[config.mk]
export PLATFORM = asap7
export DESIGN_NAME = alu_issue_stage
export DESIGN_NICKNAME = d
export VERILOG_FILES = /design/src/rtl/alu_issue_stage.sv
export SDC_FILE = /design/constraint.sdc
export NUM_CORES = 1
export LEC_CHECK = 0
export BUFFER_PORTS_ARGS = -buffer_cell BUFx4_ASAP7_75t_R
export CORE_ASPECT_RATIO = 1.25
export CORE_UTILIZATION = 35
export CORNER = BC
export DETAILED_ROUTE_END_ITERATION = 12
export SYNTH_ARGS = -nofsm -noshare
export SYNTH_HDL_FRONTEND = slang
export SYNTH_SLANG_ARGS = --single-unit
[constraint.sdc]
# times in ps, capacitances in fF
create_clock -name clk -period 330 [get_ports clk]
set_input_delay 33 -clock clk [delete_from_list [all_inputs] [get_ports clk]]
set_output_delay 33 -clock clk [all_outputs]
set_load 1 [all_outputs]
[src/rtl/alu_issue_stage.sv]
// rtl/alu_issue_stage.sv - operand-issue stage with register file, scoreboard and registered ALU bundle
// Optional statistics counters: define ALU_ISSUE_STATS_EN.
module alu_issue_stage #(
  parameter int AW = 3,
  parameter int DW = 32
) (
  input  logic          clk,
  input  logic          rst_n,
  input  logic          in_valid,
  output logic          in_ready,
  input  logic [2:0]    in_op,
  input  logic [AW-1:0] in_rs1,
  input  logic [AW-1:0] in_rs2,
  input  logic [AW-1:0] in_rd,
  input  logic [DW-1:0] in_imm,
  input  logic          in_use_imm,
  output logic          out_valid,
  input  logic          out_ready,
  output logic [2:0]    alu_op,
  output logic [DW-1:0] operand1,
  output logic [DW-1:0] operand2,
  output logic [AW-1:0] out_rd,
  input  logic          wb_valid,
  input  logic [AW-1:0] wb_rd,
  input  logic [DW-1:0] wb_data
`ifdef ALU_ISSUE_STATS_EN
  ,
  output logic [31:0]   issue_count,
  output logic [31:0]   stall_count
`endif
);

  localparam int NREGS = 2 ** AW;

  logic [DW-1:0]    regs_q [NREGS];
  logic [NREGS-1:0] pending_q, pending_d;
  logic             valid_q, valid_d;
  logic [2:0]       op_q;
  logic [DW-1:0]    op1_q, op2_q;
  logic [AW-1:0]    rd_q;

  logic          wb_hit1, wb_hit2, wb_hitd;
  logic          haz1, haz2, hazd, hazard, issue;
  logic [DW-1:0] src1, src2;

  // A writeback this cycle both forwards its data and clears the matching hazard.
  assign wb_hit1 = wb_valid && (wb_rd == in_rs1);
  assign wb_hit2 = wb_valid && (wb_rd == in_rs2);
  assign wb_hitd = wb_valid && (wb_rd == in_rd);

  assign haz1   = pending_q[in_rs1] && (in_rs1 != '0) && !wb_hit1;
  assign haz2   = pending_q[in_rs2] && (in_rs2 != '0) && !in_use_imm && !wb_hit2;
  assign hazd   = pending_q[in_rd] && (in_rd != '0) && !wb_hitd;
  assign hazard = haz1 || haz2 || hazd;

  assign in_ready = (!valid_q || out_ready) && !hazard;
  assign issue    = in_valid && in_ready;

  assign src1 = (in_rs1 == '0) ? '0 : (wb_hit1 ? wb_data : regs_q[in_rs1]);
  assign src2 = in_use_imm ? in_imm :
                ((in_rs2 == '0) ? '0 : (wb_hit2 ? wb_data : regs_q[in_rs2]));

  always_comb begin
    pending_d = pending_q;
    valid_d   = valid_q;
    if (wb_valid && (wb_rd != '0)) pending_d[wb_rd] = 1'b0;
    // Applied after the clear so a same-rd issue keeps the register pending.
    if (issue && (in_rd != '0)) pending_d[in_rd] = 1'b1;
    if (issue) valid_d = 1'b1;
    else if (out_ready) valid_d = 1'b0;
  end

  always_ff @(posedge clk or negedge rst_n) begin
    if (!rst_n) begin
      for (int i = 0; i < NREGS; i++) regs_q[i] <= '0;
      pending_q <= '0;
      valid_q   <= 1'b0;
      op_q      <= '0;
      op1_q     <= '0;
      op2_q     <= '0;
      rd_q      <= '0;
    end else begin
      if (wb_valid && (wb_rd != '0)) regs_q[wb_rd] <= wb_data;
      pending_q <= pending_d;
      valid_q   <= valid_d;
      if (issue) begin
        op_q  <= in_op;
        op1_q <= src1;
        op2_q <= src2;
        rd_q  <= in_rd;
      end
    end
  end

  assign out_valid = valid_q;
  assign alu_op    = op_q;
  assign operand1  = op1_q;
  assign operand2  = op2_q;
  assign out_rd    = rd_q;

`ifdef ALU_ISSUE_STATS_EN
  logic [31:0] issue_cnt_q, stall_cnt_q;

  always_ff @(posedge clk or negedge rst_n) begin
    if (!rst_n) begin
      issue_cnt_q <= '0;
      stall_cnt_q <= '0;
    end else begin
      if (issue) issue_cnt_q <= issue_cnt_q + 32'd1;
      if (in_valid && hazard) stall_cnt_q <= stall_cnt_q + 32'd1;
    end
  end

  assign issue_count = issue_cnt_q;
  assign stall_count = stall_cnt_q;
`endif

endmodule

==> impl_metrics.yaml, run 1 <==
cells_and_area:
  area_growth_pct: 15.6
  fin_util_pct: 40.8
  final_layout_size_suffix_gt1_share_pct: 34.4
  number_of_nets_in_the_layout: 2580
  post_layout_nonfiller_instances: 2797
  ant_cells: 0
  final_area_um2: 323
critical_path:
  critPathMaxFanout: 19
  timing.setup.critical_path_class: "register to output pin"
  crit_required_ps: 297
  r2r_slack_ps: 59
  worst_r2r_startpoint: "pending_q[1]"
  start_kind: "register"
  arrival_time_of_the_worst_setup_path_ps: 288
  crit_path_end: "in_ready"
  worst_setup_path_startpoint: "pending_q[1]"
  timing.critical_path.to_type: "output pin"
  rr_endpoint: "pending_q[7]"
  rr_worst_depth: 8
power_and_ir_drop:
  p_int_mw: 3.52
  clockPowerShare_pct: 21.7
  p_leak_nw: 157
  design_power_total_mw: 5.24
  p_sw_share_pct: 32.9
  total_switching_power_mw: 1.73
  worst_ir_drop_vdd_mv: 4.85
  power_frac_seq_pct: 37.6
  power_density_nw_per_um2: 16300
  comb_power_share_pct: 40.7
route:
  drt_wirelength_um: 8480
  m2_layer_wirelength_in_the_final_routing_um: 2760
  avg_wl_per_cell_um: 3.03
  total_length_of_routed_m3_wires_um: 4590
  route.detailed.drc: 0
  wl_m4_um: 833
  detail_route.iter0.violations: 642
  routed-via-count: 22344
  firstDrtPassIters: 5
  drt-vias-per-instance: 7.99
  ant_nets: 0
cts:
  insertion_delay_ps: 68
  cts_num_sinks: 302
  ctsLongestPathBuffers: 3
  tritoncts_clock_tree: "built"
  cts-htree-levels: 1
  cts_inserted_buffers: 18
  path_clk_slew_ps: 15
  cts_root_buf: "BUFx8_ASAP7_75t_R"
logic_synthesis:
  avgSynthCellArea_um2: 0.135
  ys_async_sr_fraction_pct: 100
  top_post_synthesis_cells_by_count: "AO21x1_ASAP7_75t_R, DFFASRHQNx1_ASAP7_75t_R, INVx1_ASAP7_75t_R, NAND2x1_ASAP7_75t_R, OA211x2_ASAP7_75t_R"
  synth_top_cell_area_share_pct: 41.0
  post-synth-top-count-cell: "AO21x1_ASAP7_75t_R"
  synthTopCellsByArea: "DFFASRHQNx1_ASAP7_75t_R, AO21x1_ASAP7_75t_R, OA211x2_ASAP7_75t_R"
  synth_sequential_area_ratio_pct: 41.0
  synthesis.area_um2: 279
  syn-instance-count: 2071
  post_synth_num_cell_types: 35
  number_of_synthesized_register_bits: 302
  synth_area_leader_cell: "DFFASRHQNx1_ASAP7_75t_R"
  dominantRegCellSynth: "DFFASRHQNx1_ASAP7_75t_R"
  synthesis.yosys.warnings: 1
placed_design:
  routabilityCongestion: 0.579
  dp_worst_setup_slack_ps: 39.0
  dp_cells: 2665
  place.detailed.hpwl_um: 5290
  place.port_buffers: 156
  placedInstanceArea_um2: 307
timing:
  final_max_slew_viol_count: 0
  finalHoldViolations: 0
  timing.final.crit_share_pct: 97.4
  fin_setup_tns_ps: 0
  worst_slew_margin_rel_pct: 31.2
  post-route-min-period_ps: 321
  worstMarginPinSlew_ps: 220
  clock.fmax_mhz: 3110
  rsz0062_at_grt: "no"
  setup_violations: 0
  hold_slack_ps: 4.05
  final.setup_skew_ps: 6.40
  layout_setup_ws_ps: 8.69
global_routing:
  largest_net_degree_at_the_start_of_global_routing: 66
  first_global_vias: 19738
  grt_first_pass_wirelength_um: 12200
  grt.overflow.total: 0
  grt_usage_pct: 10.8
floorplan:
  core_um2: 790
  floorplan.initialDensity_pct: 35.3
  num_rows: 116
  pin_count: 157
  die-width_um: 27.3
  die_h_um: 33.6
  dieArea_um2: 915
run_status:
  status: "finished clean"
run:
  maxCapViolations: 0
min_path:
  holdCritPathClass: "input port to register"
==> cells in the final DEF, fill, tap and decap left out, types with 2 or more instances in the layout <==
| cell type | n |
|---|---|
| AND2x2_ASAP7_75t_R | 94 |
| AND4x1_ASAP7_75t_R | 8 |
| AND4x2_ASAP7_75t_R | 4 |
| AO211x2_ASAP7_75t_R | 3 |
| AO21x1_ASAP7_75t_R | 360 |
| AO221x1_ASAP7_75t_R | 33 |
| AO222x2_ASAP7_75t_R | 32 |
| AO31x2_ASAP7_75t_R | 32 |
| AO32x1_ASAP7_75t_R | 7 |
| BUFx12_ASAP7_75t_R | 2 |
| BUFx16f_ASAP7_75t_R | 16 |
| BUFx2_ASAP7_75t_R | 100 |
| BUFx3_ASAP7_75t_R | 46 |
| BUFx4_ASAP7_75t_R | 155 |
| BUFx6f_ASAP7_75t_R | 21 |
| BUFx8_ASAP7_75t_R | 8 |
| DFFASRHQNx1_ASAP7_75t_R | 302 |
| INVx1_ASAP7_75t_R | 239 |
| NAND2x1_ASAP7_75t_R | 196 |
| NOR2x1_ASAP7_75t_R | 144 |
| NOR3x1_ASAP7_75t_R | 2 |
| OA211x2_ASAP7_75t_R | 194 |
| OA21x2_ASAP7_75t_R | 103 |
| OA31x2_ASAP7_75t_R | 32 |
| OAI21x1_ASAP7_75t_R | 4 |
| OAI22x1_ASAP7_75t_R | 4 |
| OR2x2_ASAP7_75t_R | 3 |
| OR3x1_ASAP7_75t_R | 37 |
| OR4x1_ASAP7_75t_R | 4 |
| TIEHIx1_ASAP7_75t_R | 302 |
| XNOR2x2_ASAP7_75t_R | 2 |
| XOR2x2_ASAP7_75t_R | 6 |
==> layout make-up <==
class,count,area [um^2]
repair buffers,321,30.3
well taps,291,8.49
fillers,3908,467
clock buffers,28,7.14
multi-input cells,1310,138
clock inverters,3,0.846
flip-flops and latches,302,114
inverters,240,10.5
tie cells,302,13.2
==> per-layer routing <==
layer	global-route usage, %	part of all wire (%)	up-vias
M4	1.82	9.8	240
M2	22.7	33	12811
M7	0	0	-
M1	-	-	7633
M5	2.52	3.5	4
M3	25.1	54	1654
M6	0	0	2
==> logic make-up after synthesis <==
kind of cell | after synthesis | share of synthesized area [%]
AO/OA/AOI/OAI | 806 | 33.1
XOR/XNOR | 9 | 0.522
buffers and inverters | 458 | 9.68
flip-flops | 302 | 41.0
other | 1 | 0.0157
AND/OR/NAND/NOR | 495 | 15.7
==> worst min-delay path by stage <==
stage                startpoint     endpoint  cells after the start
detailed placement        rst_n  regs_q[177]                      1
global placement          rst_n  regs_q[177]                      1
floorplan                 rst_n    alu_op[0]                      0
CTS                 wb_data[11]  regs_q[171]                      3
global route        wb_data[11]  regs_q[171]                      3
finish              wb_data[11]  regs_q[171]                      3
==> power by group through the flow <==
stage / sequential (mW) / combinational, mW / clock [mW]
6_report: 1.97 / 2.13 / 1.14
3_3_place_gp: 2.00 / 2.07 / 0
4_1_cts: 1.97 / 2.12 / 1.14
2_1_floorplan: 1.97 / 1.55 / 0
3_5_place_dp: 2.00 / 2.08 / 0
5_1_grt: 1.99 / 2.22 / 1.18
==> state kept, by name, summed over array words and instances (netlist names) <==
register and count:
out_valid 1, out_rd 3, alu_op 3, operand1 32, operand2 32, pending_q 7, regs_q 224
==> worst max-delay path, stage by stage (launching register included) <==
cell	delay (ps)
DFFASRHQNx1_ASAP7_75t_R	54
OR2x2_ASAP7_75t_R	21
OA21x2_ASAP7_75t_R	16
AO32x1_ASAP7_75t_R	26
OA22x2_ASAP7_75t_R	25
BUFx12f_ASAP7_75t_R	16
OA211x2_ASAP7_75t_R	33
BUFx4_ASAP7_75t_R	19
==> what timing repair did <==
item                                   4_1_cts  5_1_grt
resized for setup                            3        0
pin swaps                                    0        1
setup buffers                                0        3
setup endpoints to repair                    1        1
hold buffers                                97        1
endpoints found under the hold margin      280        1
(Power assumes the default switching activity.)
==> inputs of run 2 (changes only) <==
Settings changed: HOLD_SLACK_MARGIN set to 15.0.
==> run 2 against run 1 <==
Hold slack better by 16 ps; register-to-register slack hardly changed; combinational power is 3% higher; fmax is 0.54% higher; count of clock-buffer cells in the layout stayed put; setup slack better by 1.7 ps; routed wire length is 0.41% higher; final cell count is 4.2% higher; sequential power hardly changed; first-iteration DRC count is 10% lower; sequential share of layout area is 0.92 points lower.
==> impl_metrics.yaml, run 2 (synthesis gave the netlist of run 1 again) <==
global_routing:
  grt_usage_pct: 10.9
  first_global_vias: 20414
  grt_first_pass_wirelength_um: 12300
  largest_net_degree_at_the_start_of_global_routing: 66
  grt.overflow.total: 0
timing:
  worst_slew_margin_rel_pct: 40.1
  layout_setup_ws_ps: 10.4
  finalHoldViolations: 0
  hold_slack_ps: 19.9
  final_max_slew_viol_count: 0
  final.setup_skew_ps: 6.56
  worstMarginPinSlew_ps: 192
  timing.final.crit_share_pct: 96.8
  fin_setup_tns_ps: 0
  clock.fmax_mhz: 3130
  post-route-min-period_ps: 320
  setup_violations: 0
  rsz0062_at_grt: "no"
route:
  drt_wirelength_um: 8520
  detail_route.iter0.violations: 576
  routed-via-count: 22617
  firstDrtPassIters: 4
  wl_m4_um: 835
  avg_wl_per_cell_um: 2.92
  total_length_of_routed_m3_wires_um: 4620
  route.detailed.drc: 0
  ant_nets: 0
  drt-vias-per-instance: 7.76
  m2_layer_wirelength_in_the_final_routing_um: 2760
critical_path:
  critPathMaxFanout: 11
  crit_required_ps: 297
  timing.setup.critical_path_class: "register to output pin"
  arrival_time_of_the_worst_setup_path_ps: 287
  start_kind: "register"
  timing.critical_path.to_type: "output pin"
cts:
  cts_root_buf: "BUFx8_ASAP7_75t_R"
  path_clk_slew_ps: 17
  tritoncts_clock_tree: "built"
  ctsLongestPathBuffers: 3
  cts_inserted_buffers: 18
  cts-htree-levels: 1
  insertion_delay_ps: 69
  cts_num_sinks: 302
placed_design:
  dp_worst_setup_slack_ps: 39.0
  dp_cells: 2665
  place.port_buffers: 156
  routabilityCongestion: 0.579
  placedInstanceArea_um2: 307
  place.detailed.hpwl_um: 5290
cells_and_area:
  combined_flip_flop_and_latch_cell_area_um2: 114
  area_growth_pct: 18.7
  most_used_cells_in_the_layout_excluding_fill_and_tap_cells: "AO21x1_ASAP7_75t_R, DFFASRHQNx1_ASAP7_75t_R, TIEHIx1_ASAP7_75t_R"
  post_layout_nonfiller_instances: 2915
  fin_util_pct: 41.9
  final_common_cell: "AO21x1_ASAP7_75t_R"
  final_layout_size_suffix_gt1_share_pct: 37.3
  largest_register_ff_count: 224
  ant_cells: 0
  registers.top_by_ff_count: "regs_q"
  fillerInstances: 3931
  number_of_nets_in_the_layout: 2698
  multi_input_area_um2: 138
  final_area_um2: 331
min_path:
  holdCritPathClass: "input port to async pin"
run:
  maxCapViolations: 0
run_status:
  status: "finished clean"
floorplan:
  floorplan.initialDensity_pct: 35.3
  core_um2: 790
  pin_count: 157
  num_rows: 116
  die_h_um: 33.6
  die-width_um: 27.3
  dieArea_um2: 915
power_and_ir_drop:
  power_density_nw_per_um2: 16000
  p_leak_nw: 162
  design_power_total_mw: 5.30
  worst_ir_drop_vdd_mv: 4.87
==> run 2: changes by cell type in the layout (fill, tap and decap cells not counted) <==
| cell | previous run | this run |
|---|---|---|
| BUFx2_ASAP7_75t_R | 100 | 218 |
==> run 2: worst paths after layout <==
path	start	to	slack (ps)	depth (start not counted)
max reg2reg	pending_q[1]	pending_q[6]	58	8
min in group clk	in_rd[2]	pending_q[6]	21	4
min reg2reg	alu_op[0]	alu_op[0]	48	2
max in group asynchronous	rst_n	regs_q[12]	239	5
min	rst_n	regs_q[119]	20	5
max	pending_q[1]	in_ready	10	8
==> run 2: where the power goes <==
| group | leakage [nW] | total [mW] | internal [mW] | switching, mW |
|---|---|---|---|---|
| logic | 120 | 2.19 | 1.22 | 0.966 |
| registers | 34.8 | 1.97 | 1.72 | 0.245 |
| clock network | 7.41 | 1.14 | 0.612 | 0.529 |
| total | 162 | 5.30 | 3.56 | 1.74 |
==> run 2: worst max-delay path, cell delays in order (launching register included) <==
cell                     delay [ps]
DFFASRHQNx1_ASAP7_75t_R          53
BUFx3_ASAP7_75t_R                20
NOR2x1_ASAP7_75t_R                8
AO21x1_ASAP7_75t_R               12
AO32x1_ASAP7_75t_R               22
OAI21x1_ASAP7_75t_R              19
BUFx3_ASAP7_75t_R                29
OA211x2_ASAP7_75t_R              34
BUFx4_ASAP7_75t_R                19
==> run 2: cell type report <==
class | count | share of cell area [%]
Clock inverter | 3 | 0.255
Clock buffer | 28 | 2.16
Inverter | 240 | 3.17
Timing Repair Buffer | 439 | 11.7
Tap cell | 291 | 2.56
Multi-Input combinational cell | 1310 | 41.5
Sequential cell | 302 | 34.6
Tie cell | 302 | 3.99
==> run 2: layer usage <==
layer  part of all wire (%)  global-route usage [%]
M2                       32                    22.9
M3                       54                    25.4
M4                      9.8                    1.72
M5                      3.6                    2.60
M6                        0                       0
M7                        0                       0
==> run 2: what timing repair did <==
item / 4_1_cts / 5_1_grt
gates resized for setup: 3 / 0
setup buffers: 0 / 3
pin swaps: 0 / 1
hold buffers: 216 / 0
endpoints found under the setup margin: 1 / 1
endpoints found under the hold margin: 355 / 0
==> inputs of run 3 (changes only) <==
Settings changed: ABC_AREA set to 1, CELL_PAD_IN_SITES_DETAIL_PLACEMENT set to 0, CELL_PAD_IN_SITES_GLOBAL_PLACEMENT set to 1, CORE_ASPECT_RATIO 1.25 to not set, PLACE_DENSITY_LB_ADDON set to 0.1.
==> run 3 against run 2 <==
Register-to-register slack gained 9 ps; clock power decreased by 7%; count of clock-buffer cells in the layout fell by 1; sequential power about the same; setup slack improved by 17 ps; flip-flop and latch count did not move; critical path type unchanged; critical endpoint unchanged; largest cell class unchanged.
==> impl_metrics.yaml, run 3 <==
run_status:
  status: "finished clean"
critical_path:
  worst_r2r_startpoint: "pending_q[1]"
  rr_worst_depth: 10
  timing.critical_path.to_type: "output pin"
  critPathMaxFanout: 7
  worst_setup_path_startpoint: "pending_q[1]"
  start_kind: "register"
  rr_endpoint: "operand1[8]"
  timing.setup.critical_path_class: "register to output pin"
  crit_path_end: "in_ready"
  r2r_slack_ps: 66
  crit_required_ps: 297
  arrival_time_of_the_worst_setup_path_ps: 270
timing:
  clock.fmax_mhz: 3300
  worst_slew_margin_rel_pct: 43.5
  rsz0062_at_grt: "no"
  fin_setup_tns_ps: 0
  final.setup_skew_ps: 6.90
  hold_slack_ps: 16.8
  worstMarginPinSlew_ps: 181
  setup_violations: 0
  timing.final.crit_share_pct: 91.8
  layout_setup_ws_ps: 27.1
  finalHoldViolations: 0
  final_max_slew_viol_count: 0
  post-route-min-period_ps: 303
logic_synthesis:
  dominantRegCellSynth: "DFFASRHQNx1_ASAP7_75t_R"
  post-synth-top-count-cell: "AO21x1_ASAP7_75t_R"
  synthesis.yosys.warnings: 1
  synth_area_leader_cell: "DFFASRHQNx1_ASAP7_75t_R"
  synthesis.area_um2: 294
  avgSynthCellArea_um2: 0.129
  syn-instance-count: 2285
  synth_top_cell_area_share_pct: 39.0
  synth_sequential_area_ratio_pct: 39.0
  synthTopCellsByArea: "DFFASRHQNx1_ASAP7_75t_R, AO21x1_ASAP7_75t_R, NAND2x1_ASAP7_75t_R"
  post_synth_num_cell_types: 22
  top_post_synthesis_cells_by_count: "AO21x1_ASAP7_75t_R, NAND2x1_ASAP7_75t_R, DFFASRHQNx1_ASAP7_75t_R, NOR2x1_ASAP7_75t_R, INVx1_ASAP7_75t_R"
  number_of_synthesized_register_bits: 302
  ys_async_sr_fraction_pct: 100
floorplan:
  num_rows: 107
  die-width_um: 31.0
  core_um2: 836
  die_h_um: 31.0
  pin_count: 157
  floorplan.initialDensity_pct: 35.1
  dieArea_um2: 959
cts:
  post_cts.resized_instances: 0
  insertion_delay_ps: 70
  cts-htree-levels: 1
  cts_setup_buffers: 0
  tritoncts_clock_tree: "built"
  cts_hold_repair.buffers: 228
  ctsLongestPathBuffers: 3
  cts_num_sinks: 302
  cts_inserted_buffers: 19
  path_clk_slew_ps: 15
  cts_root_buf: "BUFx8_ASAP7_75t_R"
route:
  routed-via-count: 23586
  firstDrtPassIters: 4
  detail_route.iter0.violations: 418
  drt-vias-per-instance: 7.45
  route.detailed.drc: 0
  m2_layer_wirelength_in_the_final_routing_um: 3870
  wl_m4_um: 686
  drt_wirelength_um: 9370
  avg_wl_per_cell_um: 2.96
  total_length_of_routed_m3_wires_um: 4650
  ant_nets: 0
placed_design:
  place.port_buffers: 156
  place.detailed.hpwl_um: 6070
  routabilityCongestion: 0.575
  placedInstanceArea_um2: 325
  dp_worst_setup_slack_ps: 46.0
cells_and_area:
  ant_cells: 0
  area_growth_pct: 18.8
  number_of_nets_in_the_layout: 2971
  registers.top_by_ff_count: "regs_q"
  largest_register_ff_count: 224
  fin_util_pct: 41.7
  most_used_cells_in_the_layout_excluding_fill_and_tap_cells: "AO21x1_ASAP7_75t_R, NAND2x1_ASAP7_75t_R, DFFASRHQNx1_ASAP7_75t_R, TIEHIx1_ASAP7_75t_R, NOR2x1_ASAP7_75t_R"
  fillerInstances: 4362
  final_layout_size_suffix_gt1_share_pct: 23.2
  multi_input_area_um2: 155
  final_area_um2: 349
  combined_flip_flop_and_latch_cell_area_um2: 114
  final_common_cell: "AO21x1_ASAP7_75t_R"
global_routing:
  grt_usage_pct: 11.5
  first_global_vias: 20564
  grt.overflow.total: 0
  grt_first_pass_wirelength_um: 13400
  largest_net_degree_at_the_start_of_global_routing: 65
power_and_ir_drop:
  power_density_nw_per_um2: 14500
  comb_power_share_pct: 40.2
  clockPowerShare_pct: 20.9
  worst_ir_drop_vdd_mv: 4.82
  power_frac_seq_pct: 38.9
  p_sw_share_pct: 36.5
  p_int_mw: 3.21
  p_leak_nw: 172
  total_switching_power_mw: 1.85
min_path:
  holdCritPathClass: "input port to register"
run:
  maxCapViolations: 0
run 3: stage by stage:
| stage | std cells | power [mW] |
|---|---|---|
| after floorplan | 2586 | 3.38 |
| after global routing | 3165 | 5.23 |
| final | 3165 | 5.06 |
| after CTS | 3162 | 5.08 |
| after global placement | 2902 | 3.93 |
| after detailed placement | 2902 | 3.94 |
run 3: per-layer routing:
| metal | global-route usage (%) | vias to the layer above | share of wire, % |
|---|---|---|---|
| M7 | 0 | - | 0 |
| M6 | 0 | 0 | 0 |
| M4 | 1.85 | 132 | 7.3 |
| M2 | 28.5 | 13780 | 41 |
| M5 | 1.38 | 0 | 1.8 |
| M1 | - | 8356 | - |
| M3 | 24.0 | 1318 | 50 |
run 3: power by group through the flow:
stage	logic [mW]	registers [mW]	clock network, mW
after CTS	2.04	1.97	1.07
final	2.03	1.97	1.06
after global placement	1.94	1.99	0
after global routing	2.14	1.99	1.11
after detailed placement	1.94	1.99	0
after floorplan	1.42	1.96	0
run 3: critical path, cell delays in order, from the launching register on:
cell,delay (ps)
DFFASRHQNx1_ASAP7_75t_R,46
INVx1_ASAP7_75t_R,21
AND3x1_ASAP7_75t_R,23
NOR2x1_ASAP7_75t_R,9
NAND2x1_ASAP7_75t_R,11
NAND2x1_ASAP7_75t_R,8
OAI21x1_ASAP7_75t_R,13
NOR2x2_ASAP7_75t_R,16
BUFx3_ASAP7_75t_R,25
BUFx4_ASAP7_75t_R,24
run 3: worst min-delay path by stage:
stage / from / end / slack (ps) / depth (start not counted)
floorplan: rst_n / alu_op[0] / 16 / 0
global placement: rst_n / operand1[10] / 38 / 1
detailed placement: rst_n / operand1[10] / 38 / 1
CTS: in_imm[29] / operand2[29] / 15 / 6
global route: wb_data[22] / regs_q[214] / 16 / 4
finish: in_imm[29] / operand2[29] / 17 / 6
run 3: area by class of cell:
cell class / count / area share, %
multi-input cells: 1558 / 44.5
flip-flops and latches: 302 / 32.8
repair buffers: 466 / 11.8
tie cells: 302 / 3.78
inverters: 237 / 2.99
well taps: 268 / 2.24
clock buffers: 27 / 1.82
clock inverters: 5 / 0.125
run 3: cell families (layout without fill, tap and decap cells):
logic type      after synthesis  in the layout  share of synthesized area (%)
buf+inv                     424            735                           8.24
xor+xnor                      6              6                          0.327
compound gates              782            782                           27.0
flops                       302            302                           39.0
simple gates                770            770                           25.4
other cells                   1            302                         0.0149
